This run uses the ASAP7 PDK with modified .lib files. The gates' delay, capacitance and power values were changed, so the results differ from those of the original ASAP7. The other PDK files (.lef, .gds, wire RC) are unchanged.

$ cat src/rtl/inst_boot_loader_if.sv
// Instruction stream handshake between a word source and the boot loader.
interface inst_boot_loader_if;
    logic        s_valid;
    logic        s_ready;
    logic [31:0] s_data;

    modport master (output s_valid, output s_data, input s_ready);
    modport slave  (input s_valid, input s_data, output s_ready);
endinterface

$ cat src/rtl/inst_boot_loader.sv
// Copies a program from a valid/ready stream into instruction SRAM,
// then holds the CPU in reset for a few cycles before releasing it.
module inst_boot_loader #(
    parameter int ADDR_BASE  = 1,
    parameter int MAX_WORDS  = 1024,
    parameter int RESET_HOLD = 4
) (
    input  logic                clk,
    input  logic                reset,
    input  logic                start,
    input  logic [15:0]         prog_len,
    inst_boot_loader_if.slave   src,
    output logic                inst_sram_wen,
    output logic [63:0]         inst_sram_waddr,
    output logic [31:0]         inst_sram_wdata,
    output logic                inst_sram_en_toif,
    output logic                cpu_reset,
    output logic                busy,
    output logic                done,
    output logic                err
);

    typedef enum logic [2:0] {
        IDLE,
        LOAD,
        HOLD,
        RUN,
        ERR
    } state_t;

    state_t      state;
    state_t      state_nx;
    logic [15:0] len;
    logic [15:0] cnt;
    logic [15:0] hold_cnt;
    logic [63:0] addr;
    logic        hs;
    logic        last;
    logic        can_start;
    logic        len_ok;
    logic        load_go;

    assign hs        = (state == LOAD) && src.s_valid;
    assign last      = hs && ((cnt + 16'd1) == len);
    assign can_start = (state == IDLE) || (state == RUN) || (state == ERR);
    assign len_ok    = (prog_len != 16'd0)
                    && ({16'd0, prog_len} <= 32'(MAX_WORDS));
    assign load_go   = can_start && start && len_ok;

    always_ff @(posedge clk) begin
        if (reset) state <= IDLE;
        else       state <= state_nx;
    end

    always_comb begin
        state_nx          = state;
        src.s_ready       = 1'b0;
        busy              = 1'b0;
        done              = 1'b0;
        inst_sram_en_toif = 1'b0;
        err               = 1'b0;
        cpu_reset         = 1'b1;
        if (can_start && start)
            state_nx = len_ok ? LOAD : ERR;
        unique case (state)
            IDLE: ;
            LOAD: begin
                src.s_ready = 1'b1;
                busy        = 1'b1;
                if (last) state_nx = HOLD;
            end
            HOLD: begin
                busy = 1'b1;
                if (hold_cnt == 16'(RESET_HOLD - 1)) state_nx = RUN;
            end
            RUN: begin
                done              = 1'b1;
                inst_sram_en_toif = 1'b1;
                cpu_reset         = 1'b0;
            end
            ERR: err = 1'b1;
            default: state_nx = IDLE;
        endcase
    end

    always_ff @(posedge clk) begin
        if (reset) begin
            len             <= '0;
            cnt             <= '0;
            hold_cnt        <= '0;
            addr            <= '0;
            inst_sram_wen   <= 1'b0;
            inst_sram_waddr <= '0;
            inst_sram_wdata <= '0;
        end else begin
            inst_sram_wen <= 1'b0;
            if (load_go) begin
                len  <= prog_len;
                cnt  <= '0;
                addr <= 64'(ADDR_BASE);
            end
            if (hs) begin
                inst_sram_wen   <= 1'b1;
                inst_sram_waddr <= addr;
                inst_sram_wdata <= src.s_data;
                addr            <= addr + 64'd1;
                cnt             <= cnt + 16'd1;
            end
            // hold_cnt starts at zero on the first HOLD cycle
            if (state == HOLD) hold_cnt <= hold_cnt + 16'd1;
            else               hold_cnt <= '0;
        end
    end

endmodule

$ cat src/flat_wrapper.sv
// flat-port wrapper written by rule: the top's interface ports become plain ports
module inst_boot_loader_flat 
#(
    parameter int ADDR_BASE  = 1,
    parameter int MAX_WORDS  = 1024,
    parameter int RESET_HOLD = 4
)
  (clk, reset, start, prog_len, inst_sram_wen, inst_sram_waddr, inst_sram_wdata, inst_sram_en_toif, cpu_reset, busy, done, err, src_s_valid, src_s_data, src_s_ready);
  inst_boot_loader_if src_i ();
  input  logic clk;
  input  logic reset;
  input  logic start;
  input  logic [15:0] prog_len;
  output logic inst_sram_wen;
  output logic [63:0] inst_sram_waddr;
  output logic [31:0] inst_sram_wdata;
  output logic inst_sram_en_toif;
  output logic cpu_reset;
  output logic busy;
  output logic done;
  output logic err;
  input wire logic [$bits(src_i.s_valid)-1:0] src_s_valid;
  input wire logic [$bits(src_i.s_data)-1:0] src_s_data;
  output wire logic [$bits(src_i.s_ready)-1:0] src_s_ready;
  assign src_i.s_valid = src_s_valid;
  assign src_i.s_data = src_s_data;
  assign src_s_ready = src_i.s_ready;
  inst_boot_loader #(.ADDR_BASE(ADDR_BASE), .MAX_WORDS(MAX_WORDS), .RESET_HOLD(RESET_HOLD)) u_core (.clk(clk), .reset(reset), .start(start), .prog_len(prog_len), .src(src_i), .inst_sram_wen(inst_sram_wen), .inst_sram_waddr(inst_sram_waddr), .inst_sram_wdata(inst_sram_wdata), .inst_sram_en_toif(inst_sram_en_toif), .cpu_reset(cpu_reset), .busy(busy), .done(done), .err(err));
endmodule
$ cat config.mk
export PLATFORM = asap7
export DESIGN_NAME = inst_boot_loader_flat
export DESIGN_NICKNAME = d
export VERILOG_FILES = /design/src/rtl/inst_boot_loader_if.sv /design/src/rtl/inst_boot_loader.sv /design/src/flat_wrapper.sv
export SDC_FILE = /design/constraint.sdc
export NUM_CORES = 1
export LEC_CHECK = 0
export ABC_AREA = 1
export BUFFER_PORTS_ARGS = -buffer_cell BUFx2_ASAP7_75t_R
export CELL_PAD_IN_SITES_DETAIL_PLACEMENT = 0
export CELL_PAD_IN_SITES_GLOBAL_PLACEMENT = 1
export CORE_AREA = 1.2 1.2 20.1 20.3
export CORNER = TC
export CTS_BUF_LIST = BUFx16f_ASAP7_75t_R
export DETAILED_ROUTE_END_ITERATION = 10
export DIE_AREA = 0 0 21.3 21.5
export GPL_ROUTABILITY_DRIVEN = 1
export PLACE_DENSITY_LB_ADDON = 0.1
export SYNTH_ARGS = -nofsm -noshare
export SYNTH_HDL_FRONTEND = slang
export SYNTH_SLANG_ARGS = --single-unit
export TC_NLDM_LIB_FILES = /design/modified/asap7sc7p5t_AO_RVT_TT_nldm_211120.lib /design/modified/asap7sc7p5t_INVBUF_RVT_TT_nldm_220122.lib /design/modified/asap7sc7p5t_OA_RVT_TT_nldm_211120.lib /design/modified/asap7sc7p5t_SIMPLE_RVT_TT_nldm_211120.lib /design/modified/asap7sc7p5t_SEQ_RVT_TT_nldm_220123.lib
export TNS_END_PERCENT = 5
$ cat constraint.sdc
# times in ps, capacitances in fF
create_clock -name clk -period 1030 [get_ports clk]
set_input_delay 206 -clock clk [delete_from_list [all_inputs] [get_ports clk]]
set_output_delay 206 -clock clk [all_outputs]
set_load 3 [all_outputs]
$ cat asap7_excerpts/config.mk
# From asap7/config.mk (excerpt)
# The design's config.mk overrides what is set with ?=.
export DONT_USE_CELLS          = *x1p*_ASAP7* *xp*_ASAP7*
export DONT_USE_CELLS          += SDF* ICG*
export IO_PLACER_H             ?= M4
export IO_PLACER_V             ?= M5
export MIN_ROUTING_LAYER       ?= M2
export MIN_CLK_ROUTING_LAYER   ?= M4
export MAX_ROUTING_LAYER       ?= M7
$ cat asap7_excerpts/tech.lef
# From asap7/lef/asap7_tech_1x_201209.lef (excerpt)
LAYER M1
  TYPE ROUTING ;
  DIRECTION VERTICAL ;
  PITCH 0.036 ;
  WIDTH 0.018 ;
END M1
LAYER M2
  TYPE ROUTING ;
  DIRECTION HORIZONTAL ;
  WIDTH 0.018 ;
  PITCH 0.045 0.036 ;
END M2
LAYER M3
  TYPE ROUTING ;
  DIRECTION VERTICAL ;
  PITCH 0.036 ;
  WIDTH 0.018 ;
END M3
LAYER M4
  TYPE ROUTING ;
  DIRECTION HORIZONTAL ;
  PITCH 0.048 ;
  WIDTH 0.024 ;
END M4
LAYER M5
  TYPE ROUTING ;
  DIRECTION VERTICAL ;
  PITCH 0.048 ;
  WIDTH 0.024 ;
END M5
LAYER M6
  TYPE ROUTING ;
  DIRECTION HORIZONTAL ;
  PITCH 0.064 ;
  WIDTH 0.032 ;
END M6
LAYER M7
  TYPE ROUTING ;
  DIRECTION VERTICAL ;
  PITCH 0.064 ;
  WIDTH 0.032 ;
  TYPE ROUTING ;
  DIRECTION VERTICAL ;
END M7
# From asap7/lef/asap7sc7p5t_28_R_1x_220121a.lef (excerpt)
SITE asap7sc7p5t
  CLASS CORE ;
  SIZE 0.054 BY 0.270 ;
END asap7sc7p5t
$ cat asap7_excerpts/setRC.tcl
# From asap7/setRC.tcl (excerpt)
# Resistance in kohm and capacitance in fF, per um of wire. Final timing uses extracted values instead.
set_layer_rc -layer M2 -resistance 4.62311E-02 -capacitance 1.84542E-01
set_layer_rc -layer M3 -resistance 3.63251E-02 -capacitance 1.53955E-01
set_layer_rc -layer M4 -resistance 2.03083E-02 -capacitance 1.89434E-01
set_layer_rc -layer M5 -resistance 1.93005E-02 -capacitance 1.71593E-01
set_layer_rc -layer M6 -resistance 1.18619E-02 -capacitance 1.76146E-01
set_layer_rc -layer M7 -resistance 1.25311E-02 -capacitance 1.47030E-01
set_wire_rc -signal -resistance 3.23151E-02 -capacitance 1.73323E-01
set_wire_rc -clock -resistance 5.13971E-02 -capacitance 1.44549E-01
$ cat asap7_excerpts/modified/cells.lib
/* Modified .lib (not the original ASAP7 values) */
/* Excerpt of the modified library that the flow read. It holds, for a selection of cell families,
   the type with the most total area after synthesis of run 1. Some cells of the worst setup path
   after layout of run 1 are included. Some of that path's arcs have their delay table, with only
   the index points near the path's slews and loads. Further tables are examples, with their first
   few index points only. All files have the units and conditions of the first. Other cells,
   attributes and tables are omitted. */
/* /design/modified/asap7sc7p5t_AO_RVT_TT_nldm_211120.lib (modified) */
library (asap7sc7p5t_AO_RVT_TT_nldm_211120) {
  delay_model : table_lookup;
  capacitive_load_unit (1,ff);
  leakage_power_unit : "1pW";
  time_unit : "1ps";
  voltage_unit : "1V";
  nom_voltage : 0.7;
  lu_table_template (delay_template_7x7_x1) {
    variable_1 : input_net_transition;
    variable_2 : total_output_net_capacitance;
  }
  cell (AO21x1_ASAP7_75t_R) {
    area : 0.08748;
    leakage_power () {
      value : 93.4264;
    }
    pin (Y) {
      direction : output;
      function : "(A1 * A2) + (B)";
      max_capacitance : 46.08;
    }
    pin (A1) {
      direction : input;
      capacitance : 0.722832;
      rise_capacitance : 0.722832;
      fall_capacitance : 0.711723;
    }
    pin (A2) {
      direction : input;
      capacitance : 0.741026;
      rise_capacitance : 0.741026;
      fall_capacitance : 0.740493;
    }
    pin (B) {
      direction : input;
      capacitance : 0.741958;
      rise_capacitance : 0.733863;
      fall_capacitance : 0.741958;
    }
  }
  cell (AOI21x1_ASAP7_75t_R) {
    area : 0.11664;
    pin (Y) {
      direction : output;
      function : "(!A1 * !B) + (!A2 * !B)";
      max_capacitance : 23.04;
      timing () {
        related_pin : "A2";
        timing_sense : negative_unate;
        timing_type : combinational;
        cell_rise (delay_template_7x7_x1) {
          index_1 ("10, 20, 40");
          index_2 ("0.72, 1.44");
          values ( \
            "7.09107, 8.83811", \
            "8.61094, 10.4735", \
            "10.7826, 13.0272" \
          );
        }
      }
    }
    pin (A1) {
      direction : input;
      capacitance : 1.44628;
      rise_capacitance : 1.42848;
      fall_capacitance : 1.44628;
    }
    pin (A2) {
      direction : input;
      capacitance : 1.25228;
      rise_capacitance : 1.25228;
      fall_capacitance : 1.2512;
    }
    pin (B) {
      direction : input;
      capacitance : 1.47468;
      rise_capacitance : 1.47468;
      fall_capacitance : 1.47212;
    }
  }
}
/* /design/modified/asap7sc7p5t_INVBUF_RVT_TT_nldm_220122.lib (modified) */
library (asap7sc7p5t_INVBUF_RVT_TT_nldm_211120) {
  lu_table_template (delay_template_7x7_x1) {
    variable_1 : input_net_transition;
    variable_2 : total_output_net_capacitance;
  }
  power_lut_template (power_template_7x7_x1) {
    variable_1 : input_transition_time;
    variable_2 : total_output_net_capacitance;
  }
  cell (BUFx2_ASAP7_75t_R) {
    area : 0.0729;
    leakage_power () {
      value : 103.684;
    }
    pin (Y) {
      direction : output;
      function : "A";
      max_capacitance : 92.16;
      timing () {
        related_pin : "A";
        timing_sense : positive_unate;
        timing_type : combinational;
        cell_fall (delay_template_7x7_x1) {
          index_1 ("5, 10, 20");
          index_2 ("1.44, 2.88");
          values ( \
            "14.5905, 16.999", \
            "15.9219, 18.3475", \
            "18.8291, 21.1871" \
          );
        }
      }
    }
    pin (A) {
      direction : input;
      capacitance : 0.641135;
      rise_capacitance : 0.641135;
      fall_capacitance : 0.641076;
    }
  }
  cell (INVx1_ASAP7_75t_R) {
    area : 0.04374;
    leakage_power () {
      value : 43.485;
    }
    pin (Y) {
      direction : output;
      function : "!A";
      max_capacitance : 46.08;
      timing () {
        related_pin : "A";
        timing_sense : negative_unate;
        timing_type : combinational;
        cell_rise (delay_template_7x7_x1) {
          index_1 ("5, 10, 20, 40");
          index_2 ("1.44, 2.88");
          values ( \
            "10.0381, 15.887", \
            "11.8482, 17.6592", \
            "15.574, 21.5879", \
            "21.1126, 28.8008" \
          );
        }
      }
      internal_power () {
        related_pin : "A";
        rise_power (power_template_7x7_x1) {
          index_1 ("5, 10");
          index_2 ("0.72, 1.44, 2.88");
          values ( \
            "0.114281, 0.117272, 0.119292", \
            "0.109263, 0.112084, 0.112948" \
          );
        }
      }
    }
    pin (A) {
      direction : input;
      capacitance : 0.750113;
      rise_capacitance : 0.750113;
      fall_capacitance : 0.749773;
    }
  }
}
/* /design/modified/asap7sc7p5t_OA_RVT_TT_nldm_211120.lib (modified) */
library (asap7sc7p5t_OA_RVT_TT_nldm_211120) {
  lu_table_template (delay_template_7x7_x1) {
    variable_1 : input_net_transition;
    variable_2 : total_output_net_capacitance;
  }
  power_lut_template (power_template_7x7_x1) {
    variable_1 : input_transition_time;
    variable_2 : total_output_net_capacitance;
  }
  cell (OA21x2_ASAP7_75t_R) {
    area : 0.10206;
    leakage_power () {
      value : 158.262;
    }
    pin (Y) {
      direction : output;
      function : "(A1 * B) + (A2 * B)";
      max_capacitance : 92.16;
      timing () {
        related_pin : "A1";
        timing_sense : positive_unate;
        timing_type : combinational;
        cell_rise (delay_template_7x7_x1) {
          index_1 ("5, 10");
          index_2 ("1.44, 2.88, 5.76");
          values ( \
            "19.1418, 22.4886, 28.2975", \
            "20.522, 23.8665, 29.6682" \
          );
        }
      }
      internal_power () {
        related_pin : "B";
        when : "(!A1 * A2)";
        rise_power (power_template_7x7_x1) {
          index_1 ("5, 10, 20");
          index_2 ("1.44, 2.88, 5.76");
          values ( \
            "0.254015, 0.26629, 0.278745", \
            "0.2486, 0.260505, 0.273278", \
            "0.24248, 0.247992, 0.261864" \
          );
        }
      }
    }
    pin (A1) {
      direction : input;
      capacitance : 0.510309;
      rise_capacitance : 0.503373;
      fall_capacitance : 0.510309;
    }
    pin (A2) {
      direction : input;
      capacitance : 0.5381;
      rise_capacitance : 0.53721;
      fall_capacitance : 0.5381;
    }
    pin (B) {
      direction : input;
      capacitance : 0.526842;
      rise_capacitance : 0.526842;
      fall_capacitance : 0.519902;
    }
  }
}
/* /design/modified/asap7sc7p5t_SIMPLE_RVT_TT_nldm_211120.lib (modified) */
library (asap7sc7p5t_SIMPLE_RVT_TT_nldm_211120) {
  lu_table_template (delay_template_7x7_x1) {
    variable_1 : input_net_transition;
    variable_2 : total_output_net_capacitance;
  }
  cell (AND3x1_ASAP7_75t_R) {
    area : 0.08748;
    leakage_power () {
      value : 85.646;
    }
    pin (Y) {
      direction : output;
      function : "(A * B * C)";
      max_capacitance : 46.08;
      timing () {
        related_pin : "A";
        timing_sense : positive_unate;
        timing_type : combinational;
        cell_rise (delay_template_7x7_x1) {
          index_1 ("5, 10");
          index_2 ("0.72, 1.44");
          values ( \
            "24.0935, 28.2542", \
            "25.5189, 29.7316" \
          );
        }
      }
    }
    pin (A) {
      direction : input;
      capacitance : 0.631038;
      rise_capacitance : 0.630339;
      fall_capacitance : 0.631038;
    }
    pin (B) {
      direction : input;
      capacitance : 0.591726;
      rise_capacitance : 0.591726;
      fall_capacitance : 0.578978;
    }
    pin (C) {
      direction : input;
      capacitance : 0.59095;
      rise_capacitance : 0.59095;
      fall_capacitance : 0.577026;
    }
  }
  cell (NAND2x1_ASAP7_75t_R) {
    area : 0.08748;
    leakage_power () {
      value : 48.3548;
    }
    pin (Y) {
      direction : output;
      function : "(!A) + (!B)";
      max_capacitance : 46.08;
    }
    pin (A) {
      direction : input;
      capacitance : 1.0595;
      rise_capacitance : 1.0595;
      fall_capacitance : 1.02075;
    }
    pin (B) {
      direction : input;
      capacitance : 1.05965;
      rise_capacitance : 1.05806;
      fall_capacitance : 1.05965;
    }
  }
  cell (NAND2x2_ASAP7_75t_R) {
    area : 0.1458;
    pin (Y) {
      direction : output;
      function : "(!A) + (!B)";
      max_capacitance : 92.16;
      timing () {
        related_pin : "A";
        timing_sense : negative_unate;
        timing_type : combinational;
        cell_rise (delay_template_7x7_x1) {
          index_1 ("80, 160");
          index_2 ("11.52, 23.04, 46.08");
          values ( \
            "52.4856, 73.5544, 114.293", \
            "72.4772, 99.8055, 141.873" \
          );
        }
      }
    }
    pin (A) {
      direction : input;
      capacitance : 2.05659;
      rise_capacitance : 2.05659;
      fall_capacitance : 1.97687;
    }
    pin (B) {
      direction : input;
      capacitance : 2.18229;
      rise_capacitance : 2.18081;
      fall_capacitance : 2.18229;
    }
  }
  cell (NAND3x1_ASAP7_75t_R) {
    area : 0.16038;
    pin (Y) {
      direction : output;
      function : "(!A) + (!B) + (!C)";
      max_capacitance : 46.08;
      timing () {
        related_pin : "A";
        timing_sense : negative_unate;
        timing_type : combinational;
        cell_fall (delay_template_7x7_x1) {
          index_1 ("20, 40, 80");
          index_2 ("11.52, 23.04");
          values ( \
            "37.7213, 66.5159", \
            "43.4118, 72.3121", \
            "54.8806, 83.8042" \
          );
        }
      }
    }
    pin (A) {
      direction : input;
      capacitance : 1.38413;
      rise_capacitance : 1.38296;
      fall_capacitance : 1.38413;
    }
    pin (B) {
      direction : input;
      capacitance : 1.34855;
      rise_capacitance : 1.34855;
      fall_capacitance : 1.29167;
    }
    pin (C) {
      direction : input;
      capacitance : 1.29256;
      rise_capacitance : 1.29256;
      fall_capacitance : 1.23031;
    }
  }
  cell (NOR2x1_ASAP7_75t_R) {
    area : 0.08748;
    leakage_power () {
      value : 41.852;
    }
    pin (Y) {
      direction : output;
      function : "(!A * !B)";
      max_capacitance : 46.08;
      timing () {
        related_pin : "A";
        timing_sense : negative_unate;
        timing_type : combinational;
        cell_rise (delay_template_7x7_x1) {
          index_1 ("5, 10, 20");
          index_2 ("0.72, 1.44, 2.88");
          values ( \
            "10.4457, 13.6034, 19.8241", \
            "12.138, 15.3206, 21.5736", \
            "14.8248, 18.3663, 24.6529" \
          );
        }
      }
    }
    pin (A) {
      direction : input;
      capacitance : 1.2517;
      rise_capacitance : 1.20468;
      fall_capacitance : 1.2517;
    }
    pin (B) {
      direction : input;
      capacitance : 1.27147;
      rise_capacitance : 1.27147;
      fall_capacitance : 1.26839;
    }
  }
  cell (OR3x1_ASAP7_75t_R) {
    area : 0.08748;
    leakage_power () {
      value : 79.0292;
    }
    pin (Y) {
      direction : output;
      function : "(A) + (B) + (C)";
      max_capacitance : 46.08;
      timing () {
        related_pin : "A";
        timing_sense : positive_unate;
        timing_type : combinational;
        cell_fall (delay_template_7x7_x1) {
          index_1 ("5, 10, 20, 40, 80, 160");
          index_2 ("0.72, 1.44");
          values ( \
            "29.3502, 33.4481", \
            "30.5356, 34.6347", \
            "33.8077, 37.8969", \
            "40.046, 44.2277", \
            "49.3578, 53.6388", \
            "62.7554, 67.3186" \
          );
        }
      }
    }
    pin (A) {
      direction : input;
      capacitance : 0.792622;
      rise_capacitance : 0.792622;
      fall_capacitance : 0.789812;
    }
    pin (B) {
      direction : input;
      capacitance : 0.741103;
      rise_capacitance : 0.725936;
      fall_capacitance : 0.741103;
    }
    pin (C) {
      direction : input;
      capacitance : 0.741486;
      rise_capacitance : 0.724904;
      fall_capacitance : 0.741486;
    }
  }
  cell (OR4x1_ASAP7_75t_R) {
    area : 0.10206;
    pin (Y) {
      direction : output;
      function : "(A) + (B) + (C) + (D)";
      max_capacitance : 46.08;
      timing () {
        related_pin : "D";
        timing_sense : positive_unate;
        timing_type : combinational;
        cell_fall (delay_template_7x7_x1) {
          index_1 ("5, 10");
          index_2 ("0.72, 1.44");
          values ( \
            "41.8084, 46.4491", \
            "42.9604, 47.5868" \
          );
        }
      }
    }
    pin (A) {
      direction : input;
      capacitance : 0.798875;
      rise_capacitance : 0.798875;
      fall_capacitance : 0.793947;
    }
    pin (B) {
      direction : input;
      capacitance : 0.739486;
      rise_capacitance : 0.725039;
      fall_capacitance : 0.739486;
    }
    pin (C) {
      direction : input;
      capacitance : 0.734021;
      rise_capacitance : 0.719619;
      fall_capacitance : 0.734021;
    }
    pin (D) {
      direction : input;
      capacitance : 0.760091;
      rise_capacitance : 0.743421;
      fall_capacitance : 0.760091;
    }
  }
  cell (XOR2x2_ASAP7_75t_R) {
    area : 0.16038;
    leakage_power () {
      value : 126.826;
    }
    pin (Y) {
      direction : output;
      function : "(A * !B) + (!A * B)";
      max_capacitance : 92.16;
      timing () {
        related_pin : "A";
        timing_sense : positive_unate;
        timing_type : combinational;
        when : "!B";
        cell_rise (delay_template_7x7_x1) {
          index_1 ("5, 10");
          index_2 ("1.44, 2.88, 5.76");
          values ( \
            "18.8138, 22.0046, 27.473", \
            "19.7991, 22.9876, 28.4559" \
          );
        }
      }
    }
    pin (A) {
      direction : input;
      capacitance : 1.16025;
      rise_capacitance : 1.05733;
      fall_capacitance : 1.16025;
    }
    pin (B) {
      direction : input;
      capacitance : 1.22476;
      rise_capacitance : 1.22476;
      fall_capacitance : 1.21506;
    }
  }
}
/* /design/modified/asap7sc7p5t_SEQ_RVT_TT_nldm_220123.lib (modified) */
library (asap7sc7p5t_SEQ_RVT_TT_nldm_220123) {
  lu_table_template (delay_template_7x7) {
    variable_1 : input_net_transition;
    variable_2 : total_output_net_capacitance;
  }
  power_lut_template (passive_power_template_7x1) {
    variable_1 : input_transition_time;
  }
  cell (DFFHQNx1_ASAP7_75t_R) {
    area : 0.2916;
    leakage_power () {
      value : 105.679;
    }
    pin (QN) {
      direction : output;
      function : "IQN";
      max_capacitance : 46.08;
      timing () {
        related_pin : "CLK";
        timing_sense : non_unate;
        timing_type : rising_edge;
        cell_rise (delay_template_7x7) {
          index_1 ("5, 10");
          index_2 ("0.72, 1.44");
          values ( \
            "50.1676, 55.3816", \
            "52.0141, 57.234" \
          );
        }
      }
    }
    pin (CLK) {
      direction : input;
      capacitance : 0.498473;
      rise_capacitance : 0.49819;
      fall_capacitance : 0.498473;
      internal_power () {
        when : "(!D * !QN)";
        fall_power (passive_power_template_7x1) {
          index_1 ("5, 10, 20");
          values ( \
            "0.688604, 0.684486, 0.677407" \
          );
        }
      }
    }
    pin (D) {
      direction : input;
      capacitance : 0.586763;
      rise_capacitance : 0.586763;
      fall_capacitance : 0.583491;
    }
    ff (IQN,IQNN) {
      clocked_on : "CLK";
      next_state : "!D";
    }
  }
}
(results with the modified .lib)
Cells and area after synthesis of run 1, for the excerpt's cell types
Cells by type: DFFHQNx1 (number 212, total area 61.819 µm²); OA21x2 (number 192, total area 19.596 µm²); INVx1 (number 239, total area 10.454 µm²); NAND2x1 (number 93, total area 8.136 µm²); AO21x1 (number 86, total area 7.523 µm²); AND3x1 (number 70, total area 6.124 µm²); NOR2x1 (number 65, total area 5.686 µm²); BUFx2 (number 70, total area 5.103 µm²); AOI21x1 (number 37, total area 4.316 µm²); NAND3x1 (number 18, total area 2.887 µm²); XOR2x2 (number 17, total area 2.726 µm²); NAND2x2 (number 8, total area 1.166 µm²); OR3x1 (number 5, total area 0.437 µm²); OR4x1 (number 3, total area 0.306 µm²); types not in the excerpt (28) (number 179, total area 22.234 µm²); all cells (number 1294, total area 158.514 µm²).

Worst setup path after layout of run 1, arc by arc
Extracted parasitics: loads include the wires, and delays are computed at the effective capacitance, not at the whole load.

Path type: input to register. Arrival at the input port: 206.0 ps.

Arcs: BUFx2 (timing arc A -> Y, transitions fall -> fall, input wire delay 0.0 ps, input slew 0.1 ps, output load 1.52 fF, cell delay 13.4 ps); OR4x1 (timing arc D -> Y, transitions fall -> fall, input wire delay 0.1 ps, input slew 7.9 ps, output load 0.89 fF, cell delay 43.5 ps); OR3x1 (timing arc A -> Y, transitions fall -> fall, input wire delay 0.1 ps, input slew 17.1 ps, output load 0.86 fF, cell delay 33.7 ps); INVx1 (timing arc A -> Y, transitions fall -> rise, input wire delay 0.1 ps, input slew 14.6 ps, output load 2.59 fF, cell delay 18.2 ps); NAND3x1 (timing arc A -> Y, transitions rise -> fall, input wire delay 0.2 ps, input slew 27.2 ps, output load 17.88 fF, cell delay 52.3 ps); NAND2x2 (timing arc A -> Y, transitions fall -> rise, input wire delay 6.2 ps, input slew 112.1 ps, output load 38.98 fF, cell delay 107.6 ps); INVx1 (timing arc A -> Y, transitions rise -> fall, input wire delay 9.7 ps, input slew 183.7 ps, output load 13.53 fF, cell delay 104.7 ps); OR3x1 (timing arc A -> Y, transitions fall -> fall, input wire delay 4.5 ps, input slew 136.8 ps, output load 1.30 fF, cell delay 62.4 ps); AOI21x1 (timing arc A2 -> Y, transitions fall -> rise, input wire delay 0.1 ps, input slew 21.3 ps, output load 0.74 fF, cell delay 8.8 ps).

Arrival: 671.6 ps. Data required time: 1068.7 ps. Slack: 397.1 ps.

(results with the modified .lib)
==> impl_results.md, run 1 <==
* Status: complete, no violations
* Drt total wl at 3.247 mm
* VDD IR-drop max at 1.189 mV
* Pwr Density at 2946 nW/um^2
* CTS sink cnt at 212
* Synth cell types at 42
* Core Footprint at 356.2 sq um
* Yosys reg bits at 212
* Slew @ Worst Pin at 296.8 ps
* Cts bufs inserted at 13
* Die height at 21.50 microns
* Placed cell area at 168.8 sq um
* Maximum clock path buffer count at 3
* M2 GRT Util at 0.2106
* Worst Path Arrival at 672 ps
* Grt M4 use at 0.01798
* CP Class: input pin to flip-flop
* Fin crit share at 0.6145
* First-pass GRT wire length at 5.074 mm
* Max Cap Viol at 0
* Hold buffer count at CTS at 0
* Final number of hold-violating endpoints at 0
* Top Usage Layer GRT: M2
* H-tree levels at 1
* Die Area at 458.0 sq um
* CP required at 1069 ps
* DRC viols at 0
* Cell count after synthesis at 1294
* Remaining antenna violation count at 0
* Hold WC Path Type: flip-flop to flip-flop
* Post-layout instance area at 173.7 sq um
* Placer Congestion at 0.5370
* Synthesized area at 158.5 sq um
* Port bufs at 154
* Cell Chain, Critical Path: BUFx2, OR4x1, OR3x1, INVx1, NAND3x1, NAND2x2, INVx1, OR3x1, AOI21x1
* Peak Freq at 1580 MHz
* Top Ports at 155
* Finished Layout Cells at 1539
* Max-Slew Margin vs Limit at 0.07241
* CP startpoint kind: input pin
* Worst skew pair latency at 55 ps
* Clk root buf: BUFx16f
* Total iterations of the first detailed-routing run at 5
* Final setup fails at 0
* # diodes at 0
* Nature of the critical path endpoint: flip-flop
* Cell depth of the worst min-delay path at 1
* Pin count of the biggest net entering global routing at 119
* LEAKAGE at 122.1 nW
* Nets@finish at 1445
* Fin Setup TNS at 0 ps
* Fin crit period at 632.9 ps
* DP Cell Count at 1518
* CTS tree: done
* Vias in the first global route at 9783
* GRT Resource Usage Total at 0.08362
* Total setup buffers inserted after CTS at 0
* Site Rows at 70
* Worst-path fanout max at 42
* Grt total ovfl at 0
* CTS clk-pin slew, worst paths at 15 ps
* Slew Viols, Final at 0
* Worst Skew at 6.334 ps
* Die width at 21.30 microns
* DP Wirelength at 2.241 mm
* R2R depth at 12
* CP peak stage delay at 108 ps
* Initial Util at 0.4450
* Vias at 10780
* Proportion of layout cells with a drive suffix above 1 at 0.3481
* Initial DRC count at 184
* Global routing usage on M3 at 0.1644
* Slowest stage cell on the critical path: NAND2x2
* PostCTS Resize Cnt at 0
* Syn Nets at 1346
* Yosys warnings at 1
* WL/cell at 2.110 microns
* Syn Area/Cell at 0.1225 sq um
* RSZ-0062 raised after global routing: false
* Area delta synth->final at 9.584%
* Register area share after synthesis at 0.3900
* Drt via density at 7.004
[sequential cells by signal, summed over array words and instances (netlist names)]
| name | cells |
|---|---|
| u_core.addr | 64 |
| u_core.inst_sram_waddr | 64 |
| u_core.inst_sram_wdata | 32 |
| u_core.cnt | 16 |
| u_core.hold_cnt | 16 |
| u_core.len | 16 |
| u_core.state | 3 |
| u_core.inst_sram_wen | 1 |
[cell usage after synthesis, drive strengths merged]
library cell	number	share of area
AO22	1	0.00083
AND4	25	0.016
OAI22	1	0.00092
NOR3	2	0.0029
OA21	192	0.12
XOR2	17	0.017
AND2	47	0.027
XNOR2	1	0.0010
AO31	5	0.0074
AND5	4	0.0029
AOI21	37	0.027
BUF	74	0.035
NAND2	101	0.059
AOI22	1	0.00092
OR3	5	0.0028
NOR2	73	0.043
AND3	72	0.041
OR4	3	0.0019
OR2	3	0.0017
AO211	1	0.0015
NAND3	23	0.027
INV	243	0.068
OA211	15	0.011
DFFHQN	212	0.39
AO32	10	0.0074
AOI221	1	0.0013
AOI211	17	0.019
OAI21	21	0.015
AO21	87	0.048
[area by class of cell]
cell class / count / area [sq um]
Clock buffer: 13 / 4.170
Multi-Input combinational cell: 765 / 80.42
Sequential cell: 212 / 61.82
Clock inverter: 8 / 0.7727
Tap cell: 140 / 4.082
Inverter: 243 / 10.80
Fill cell: 1972 / 182.5
Timing Repair Buffer: 158 / 11.63
[per-stage QoR]
step             util  hold WS [ps]  power [mW]  setup WS [ps]
2_1_floorplan       -         51.67      0.3171          568.8
3_3_place_gp   0.4738         52.93      0.3224          347.9
3_5_place_dp   0.4738         53.16      0.3223          341.3
4_1_cts        0.4877         53.17      0.5163          406.6
5_1_grt        0.4877         53.87      0.5221          382.5
6_report       0.4877         52.62      0.5117          397.1
[cell usage in the layout, fill, tap and decap left out, drive strengths merged, types with 25 or more instances in the layout]
cell type | synthesis | final
AND3 | 72 | 72
DFFHQN | 212 | 212
NAND2 | 101 | 101
NOR2 | 73 | 73
INV | 243 | 250
AND4 | 25 | 25
AO21 | 87 | 87
OA21 | 192 | 192
AND2 | 47 | 47
BUF | 74 | 171
AOI21 | 37 | 37
[routing by layer]
layer / share of wire / wire, microns
M2: 0.45 / 1461
M3: 0.46 / 1498
M4: 0.067 / 217
M5: 0.022 / 70
M6: 0 / 0
M7: 0 / 0
[logic make-up (layout without fill, tap and decap cells)]
group	after synthesis	count (layout)	share of synthesized area
xor+xnor	18	18	0.01821
buf+inv	317	422	0.1026
simple gates	358	358	0.2248
flops	212	212	0.3900
compound gates	389	389	0.2643
[power breakdown]
part / switching, mW / internal (mW) / total, mW
clock network: 0.0952 / 0.103 / 0.199
logic: 0.00982 / 0.00732 / 0.0172
registers: 0.000482 / 0.295 / 0.296
[worst max-delay path: cells and delay by family]
kind,cells,cell delay [ps]
buf+inv,3,136
simple gates,5,299
compound gates,1,9
[final timing paths]
path                                           start                                      end  slack, ps
max                                      prog_len[7]             u_core.addr[38]$_SDFFE_PP0P_        397
min          u_core.inst_sram_waddr[12]$_SDFFE_PP0P_  u_core.inst_sram_waddr[12]$_SDFFE_PP0P_         53
max reg2reg               u_core.state[2]$_SDFF_PP0_             u_core.addr[38]$_SDFFE_PP0P_        486
min reg2reg  u_core.inst_sram_waddr[12]$_SDFFE_PP0P_  u_core.inst_sram_waddr[12]$_SDFFE_PP0P_         53
Note: power is estimated with default switching activity, not from simulation.
==> run 2: changes to the inputs <==
--- a/config.mk
+++ b/config.mk
@@ -9,11 +9,11 @@
 export BUFFER_PORTS_ARGS = -buffer_cell BUFx2_ASAP7_75t_R
 export CELL_PAD_IN_SITES_DETAIL_PLACEMENT = 0
 export CELL_PAD_IN_SITES_GLOBAL_PLACEMENT = 1
-export CORE_AREA = 1.2 1.2 20.1 20.3
+export CORE_AREA = 1.2 1.2 20.8 21
 export CORNER = TC
 export CTS_BUF_LIST = BUFx16f_ASAP7_75t_R
 export DETAILED_ROUTE_END_ITERATION = 10
-export DIE_AREA = 0 0 21.3 21.5
+export DIE_AREA = 0 0 22 22.2
 export GPL_ROUTABILITY_DRIVEN = 1
 export PLACE_DENSITY_LB_ADDON = 0.1
 export SYNTH_ARGS = -nofsm -noshare
==> constraint.sdc (replaced) <==
# times in ps, capacitances in fF
create_clock -name clk -period 580 [get_ports clk]
set_input_delay 116 -clock clk [delete_from_list [all_inputs] [get_ports clk]]
set_output_delay 116 -clock clk [all_outputs]
set_load 3 [all_outputs]
(results with the modified .lib)
==> run 2 against run 1 <==
Core utilization down 3.0 points. Combinational power up 79%. Clock skew up 1.6 ps. Register-to-register slack worse by 350 ps. Sequential cell count unchanged. Design area about the same. Die area up 6.6%. Sequential share of layout area about the same. Routed wire length up 3.5%. Via count up 0.16%. Critical path depth up 2. Worst hold slack better by 0.11 ps. Critical endpoint is now u_core.addr[51]$_SDFFE_PP0P_. Largest cell class unchanged. Largest power group unchanged. Highest routed layer unchanged.
==> impl_results.md, run 2 (same netlist as run 1, synthesis figures left out) <==
* Status: complete, no violations
* Vias in the first global route at 9990 (+2.1%)
* CP startpoint kind: flip-flop
* DRC viols at 0 (unchanged)
* Top Ports at 155 (unchanged)
* CP delay by family, top: simple AND/OR/NAND/NOR gates
* Core Footprint at 380.0 sq um (+6.7%)
* Worst Skew at 7.976 ps (+1.643 ps)
* Slew @ Worst Pin at 171.8 ps (-125.0 ps)
* Remaining antenna violation count at 0 (unchanged)
* RSZ-0062 raised after global routing: false
* Die height at 22.20 microns (+3.3%)
* Power share of the clock group at 0.385 (-0.003)
* Switching pwr at 0.1852 mW (+76%)
* Peak Freq at 2265 MHz
* Vias at 10800 (+0.16%)
* Combinational share of power at 0.034 (about the same)
* Clk root buf: BUFx16f
* Max Cap Viol at 0 (unchanged)
* Cell Chain, Critical Path: NOR2x2, AND2x4, INVx5, NOR2x2, NAND3x2, NOR2x2, NAND2x2, NOR2x2, NAND2x2, NOR2x1, AO21x2
* Die Area at 488.4 sq um (+6.6%)
* Nets@finish at 1448 (+0.21%)
* CP peak stage delay at 92 ps (-16 ps)
* Int Pwr at 0.7199 mW (+77%)
* Pin count of the biggest net entering global routing at 92 (-23%)
* Pwr Density at 5208 nW/um^2 (+77%)
* Area delta synth->final at 9.648% (about the same)
* Fin crit share at 0.7612
* Cts bufs inserted at 13 (unchanged)
* Hold buffer count at CTS at 0 (unchanged)
* Total setup buffers inserted after CTS at 0 (unchanged)
* Fin crit period at 441.5 ps
* Port bufs at 154 (unchanged)
* Drt via density at 6.988 (-0.23%)
* Initial Util at 0.4171 (-0.02790)
* Worst Path Arrival at 491 ps (-180 ps)
* VDD IR-drop max at 2.744 mV (+130%)
* WL/cell at 2.175 microns (+3.1%)
* Initial DRC count at 178 (-3.3%)
* Final number of hold-violating endpoints at 0 (unchanged)
* GRT Resource Usage Total at 0.08172 (-0.001903)
* CP required at 630 ps (-439 ps)
* CTS clk-pin slew, worst paths at 21 ps (+7 ps)
* Total iterations of the first detailed-routing run at 4 (-1)
* Site Rows at 72 (+2.9%)
* H-tree levels at 1 (unchanged)
* First-pass GRT wire length at 5.253 mm (+3.5%)
* LEAKAGE at 122.5 nW (+0.27%)
* Most frequent cells in the layout: INVx1, DFFHQNx1, OA21x2
* DP Cell Count at 1525 (+0.46%)
* Switch share at 0.2046 (-0.001556)
* DP Wirelength at 2.347 mm (+4.7%)
* Largest regs: u_core.addr: 64 flops, u_core.inst_sram_waddr: 64 flops, u_core.inst_sram_wdata: 32 flops
* Drt total wl at 3.360 mm (+3.5%)
* CTS tree: done
* Slew Viols, Final at 0 (unchanged)
* # diodes at 0 (unchanged)
* Buffers & Inverters on Critical Path at 1 (-2)
* PostCTS Resize Cnt at 0 (unchanged)
* Grt total ovfl at 0 (unchanged)
* Nature of the critical path endpoint: flip-flop
* Worst-path fanout max at 33 (-21%)
* R2R setup slack at 139 ps (-347 ps)
* Final setup fails at 0 (unchanged)
* Commonest non-fill, non-tap cell in the layout: INVx1
* CP Class: flip-flop to flip-flop
* Slowest stage cell on the critical path: DFFHQNx1
* Placer Congestion at 0.5355 (-0.28%)
* Proportion of layout cells with a drive suffix above 1 at 0.3498 (+0.001644)
* Finished Core Util at 0.4574 (-0.03030)
* Seq pwr share at 0.581 (+0.003)
* Hold WC Path Type: flip-flop to flip-flop
* Maximum clock path buffer count at 3 (unchanged)
* Worst skew pair latency at 57 ps (+2 ps)
* Most common cell on crit path: NOR2x2
* Fin Setup TNS at 0 ps (unchanged)
* Finished Layout Cells at 1545 (+0.39%)
* CTS sink cnt at 212 (unchanged)
* Die width at 22 microns (+3.3%)
* Max-Slew Margin vs Limit at 0.4631 (+0.3907)
run 2: changes by cell type in the layout (fill, tap and decap cells not counted), sizes merged:
cell | previous run | this run
CKINVDC | 1 | 0
BUF | 171 | 174
run 2: final timing paths:
check	start	end	cells after the start
setup reg to reg	u_core.state[0]$_SDFF_PP0_	u_core.addr[51]$_SDFFE_PP0P_	11
hold reg to reg	u_core.inst_sram_waddr[30]$_SDFFE_PP0P_	u_core.inst_sram_waddr[30]$_SDFFE_PP0P_	1
setup / recovery	u_core.state[0]$_SDFF_PP0_	u_core.addr[51]$_SDFFE_PP0P_	11
hold / removal	u_core.inst_sram_waddr[30]$_SDFFE_PP0P_	u_core.inst_sram_waddr[30]$_SDFFE_PP0P_	1
run 2: power by group through the flow:
stage | combinational [mW] | sequential [mW] | clock, mW
6_report | 0.0308 | 0.526 | 0.349
5_1_grt | 0.0326 | 0.524 | 0.367
3_3_place_gp | 0.0311 | 0.542 | 0
2_1_floorplan | 0.0216 | 0.541 | 0
4_1_cts | 0.0312 | 0.527 | 0.355
3_5_place_dp | 0.0311 | 0.542 | 0
run 2: cell type report:
class	count	area (sq um)
Tap cell	144	4.199
Clock buffer	13	4.170
Clock inverter	7	0.4374
Fill cell	2075	206.2
Sequential cell	212	61.82
Multi-Input combinational cell	765	80.42
Timing Repair Buffer	161	11.96
Inverter	243	10.80
run 2: stage by stage:
stage,instance area [sq um],power (mW),hold slack (ps),setup WS (ps)
finish,173.8,0.9052,52.73,138.5
global route,173.8,0.9237,53.96,119.7
CTS,173.8,0.9128,53.28,142.1
detailed placement,169.2,0.5727,53.13,114.1
global placement,169.2,0.5727,53.19,118.5
floorplan,158.5,0.5631,51.67,208.8
run 2: per-layer routing:
layer | global-route usage | part of all wire | vias to the layer above | wire [microns]
M1 | - | - | 4388 | -
M2 | 0.2073 | 0.46 | 5944 | 1552
M3 | 0.1565 | 0.45 | 383 | 1506
M4 | 0.02003 | 0.064 | 81 | 215
M5 | 0.01421 | 0.026 | 0 | 86
M6 | 0 | 0 | 0 | 0
M7 | 0 | 0 | - | 0
run 2: worst reg2reg max path, stage by stage (launching register included):
cell and delay [ps]:
DFFHQNx1 92, NOR2x2 50, AND2x4 54, INVx5 53, NOR2x2 33, NAND3x2 20, NOR2x2 22, NAND2x2 20
NOR2x2 36, NAND2x2 24, NOR2x1 14, AO21x2 16
==> run 3: changes to the inputs <==
==> constraint.sdc (replaced) <==
# times in ps, capacitances in fF
create_clock -name clk -period 385 [get_ports clk]
set_input_delay 77 -clock clk [delete_from_list [all_inputs] [get_ports clk]]
set_output_delay 77 -clock clk [all_outputs]
set_load 3 [all_outputs]
(results with the modified .lib)
==> run 3 against run 2 <==
Combinational power up 54%. Critical path depth up 1. Die area unchanged. First-iteration DRC count up 12%. Largest power group unchanged.
==> impl_results.md, run 3 (same netlist as run 1, synthesis figures left out) <==
* Status: complete, no violations
* Site Rows at 72 (unchanged)
* Worst Skew at 5.510 ps (-2.467 ps)
* Die height at 22.20 microns (unchanged)
* Dpl ws at -5.024 ps (-119.1 ps)
* Placer Congestion at 0.5434 (+1.5%)
* CTS sink cnt at 212 (unchanged)
* Largest regs: u_core.addr: 64 flops, u_core.inst_sram_waddr: 64 flops, u_core.inst_sram_wdata: 32 flops
* Final number of hold-violating endpoints at 0 (unchanged)
* Max Cap Viol at 0 (unchanged)
* Hold Path Origin: src_s_data[31]
* H-tree levels at 1 (unchanged)
* Filler cells at 2048 (-1.3%)
* RR Endpoint: u_core.addr[51]$_SDFFE_PP0P_
* Total iterations of the first detailed-routing run at 4 (unchanged)
* WL/cell at 2.159 microns (-0.74%)
* Finished Layout Cells at 1563 (+1.2%)
* Commonest non-fill, non-tap cell in the layout: INVx1
* CP startpoint kind: flip-flop
* Final setup fails at 0 (unchanged)
* Die Area at 488.4 sq um (unchanged)
* Max-Slew Margin vs Limit at 0.3633 (-0.09977)
* GRT Resource Usage Total at 0.08194 (+0.0002232)
* Hold slack final at 39.64 ps (-13.10 ps)
* CP Class: flip-flop to flip-flop
* # diodes at 0 (unchanged)
* Area delta synth->final at 10.80%
* Pwr Density at 7752 nW/um^2 (+49%)
* Slew Viols, Final at 0 (unchanged)
* RSZ-0062 raised after global routing: false
* CTS clk-pin slew, worst paths at 15 ps (-6 ps)
* Top Ports at 155 (unchanged)
* Fin Setup TNS at 0 ps (unchanged)
* Nature of the critical path endpoint: flip-flop
* Grt total ovfl at 0 (unchanged)
* DP Cell Count at 1543 (+1.2%)
* VDD IR-drop max at 2.819 mV (+2.7%)
* Peak Freq at 2710 MHz (+20%)
* Slew @ Worst Pin at 203.7 ps (+31.93 ps)
* Fin crit share at 0.9583 (+0.1971)
* First-pass GRT wire length at 5.274 mm (+0.40%)
* Maximum clock path buffer count at 3 (unchanged)
* Die width at 22 microns (unchanged)
* Initial DRC count at 200 (+12%)
* LEAKAGE at 125.5 nW (+2.5%)
* Port bufs at 154 (unchanged)
* Fin crit period at 368.9 ps (-72.54 ps)
* Drt total wl at 3.374 mm (+0.42%)
* FF-to-FF Start: u_core.state[1]$_SDFF_PP0_
* Pin count of the biggest net entering global routing at 99 (+7.6%)
* Worst skew pair latency at 55 ps (-2 ps)
* Initial Util at 0.4171 (unchanged)
* Cts bufs inserted at 13 (unchanged)
* R2R setup slack at 16 ps (-122 ps)
* Vias at 10870 (+0.64%)
* Clk root buf: BUFx16f
* CTS tree: done
* DRC viols at 0 (unchanged)
* Worst Path Arrival at 418 ps (-73 ps)
* CP required at 434 ps (-196 ps)
* DP Wirelength at 2.410 mm (+2.7%)
* Remaining antenna violation count at 0 (unchanged)
* Hold worst-path end: u_core.inst_sram_wdata[31]$_SDFFE_PP0P_
* R2R depth at 12 (+1)
* Seq. cell area at 61.82 sq um (unchanged)
* Drt via density at 6.951 (-0.52%)
* Hold WC Path Type: input pin to flip-flop
* Area taken by multi-input logic gates at 80.48 sq um (about the same)
* Cell depth of the worst min-delay path at 2 (+1)
* Worst-path fanout max at 22 (-33%)
* Vias in the first global route at 9997 (+0.070%)
* Core Footprint at 380.0 sq um (unchanged)
* Nets@finish at 1466 (+1.2%)
* Most frequent cells in the layout: INVx1, DFFHQNx1, OA21x2
* Post-route setup slack at 16.05 ps (-122.5 ps)
* Finished Core Util at 0.4622 (+0.004796)
* Proportion of layout cells with a drive suffix above 1 at 0.3587 (+0.008953)
[run 3: cell count changes in the layout (fill, tap and decap cells not counted), sizes merged]
cell,change
BUF,+18
[run 3: timing repair]
action / 4_1_cts / 5_1_grt
hold buffers: 0 / 0
setup endpoints to repair: 2 / 2
gates resized for setup: 1 / 1
setup buffers: 0 / 0
[run 3: worst max-delay path, cell delays in order, from the launching register on]
cell and delay, ps:
DFFHQNx1 74, NAND2x2 22, NOR2x2 15, AND2x4 37
INVx5 30, NOR2x2 27, NAND3x2 18, NOR2x2 22
NAND2x2 21, NOR2x2 36, NAND2x2 23, NOR2x1 14
AO21x2 16
[run 3: how the worst max path moves through the flow]
stage	startpoint	endpoint	slack [ps]	depth (start not counted)
after floorplan	u_core.cnt[0]$_SDFFE_PP0P_	u_core.state[1]$_SDFF_PP0_	35	14
after global placement	u_core.state[1]$_SDFF_PP0_	u_core.addr[21]$_SDFFE_PP0P_	-3	8
after detailed placement	u_core.state[1]$_SDFF_PP0_	u_core.addr[22]$_SDFFE_PP0P_	-5	8
after CTS	u_core.state[1]$_SDFF_PP0_	u_core.addr[22]$_SDFFE_PP0P_	12	8
after global routing	u_core.state[1]$_SDFF_PP0_	u_core.addr[51]$_SDFFE_PP0P_	1	12
final	u_core.state[1]$_SDFF_PP0_	u_core.addr[51]$_SDFFE_PP0P_	16	12
[run 3: per-layer routing]
metal | global-route usage | share of wire | routed length, microns | up-vias
M1 | - | - | - | 4424
M2 | 0.2077 | 0.46 | 1541 | 5993
M3 | 0.1580 | 0.45 | 1523 | 363
M4 | 0.01876 | 0.068 | 228 | 85
M5 | 0.01413 | 0.024 | 80 | 0
M6 | 0 | 0 | 0 | 0
M7 | 0 | 0 | 0 | -
[run 3: through the flow]
stage	instance area, sq um	power (mW)
floorplan	158.5	0.8482
global placement	171.0	0.8637
detailed placement	171.0	0.8637
CTS	175.6	1.374
global route	175.6	1.391
finish	175.6	1.362
[run 3: cell type report]
cell class / count / share of cell area
inverter: 243 / 0.06151
multi-input combinational: 765 / 0.4582
clock inverter: 7 / 0.002490
tap: 144 / 0.02391
sequential: 212 / 0.3520
clock buffer: 13 / 0.02374
timing repair buffer: 179 / 0.07812
[run 3: power by group]
part | switching, mW | internal [mW] | total [mW]
registers | 0.00120 | 0.791 | 0.793
clock network | 0.247 | 0.274 | 0.521
logic | 0.0269 | 0.0205 | 0.0475
total | 0.276 | 1.09 | 1.36
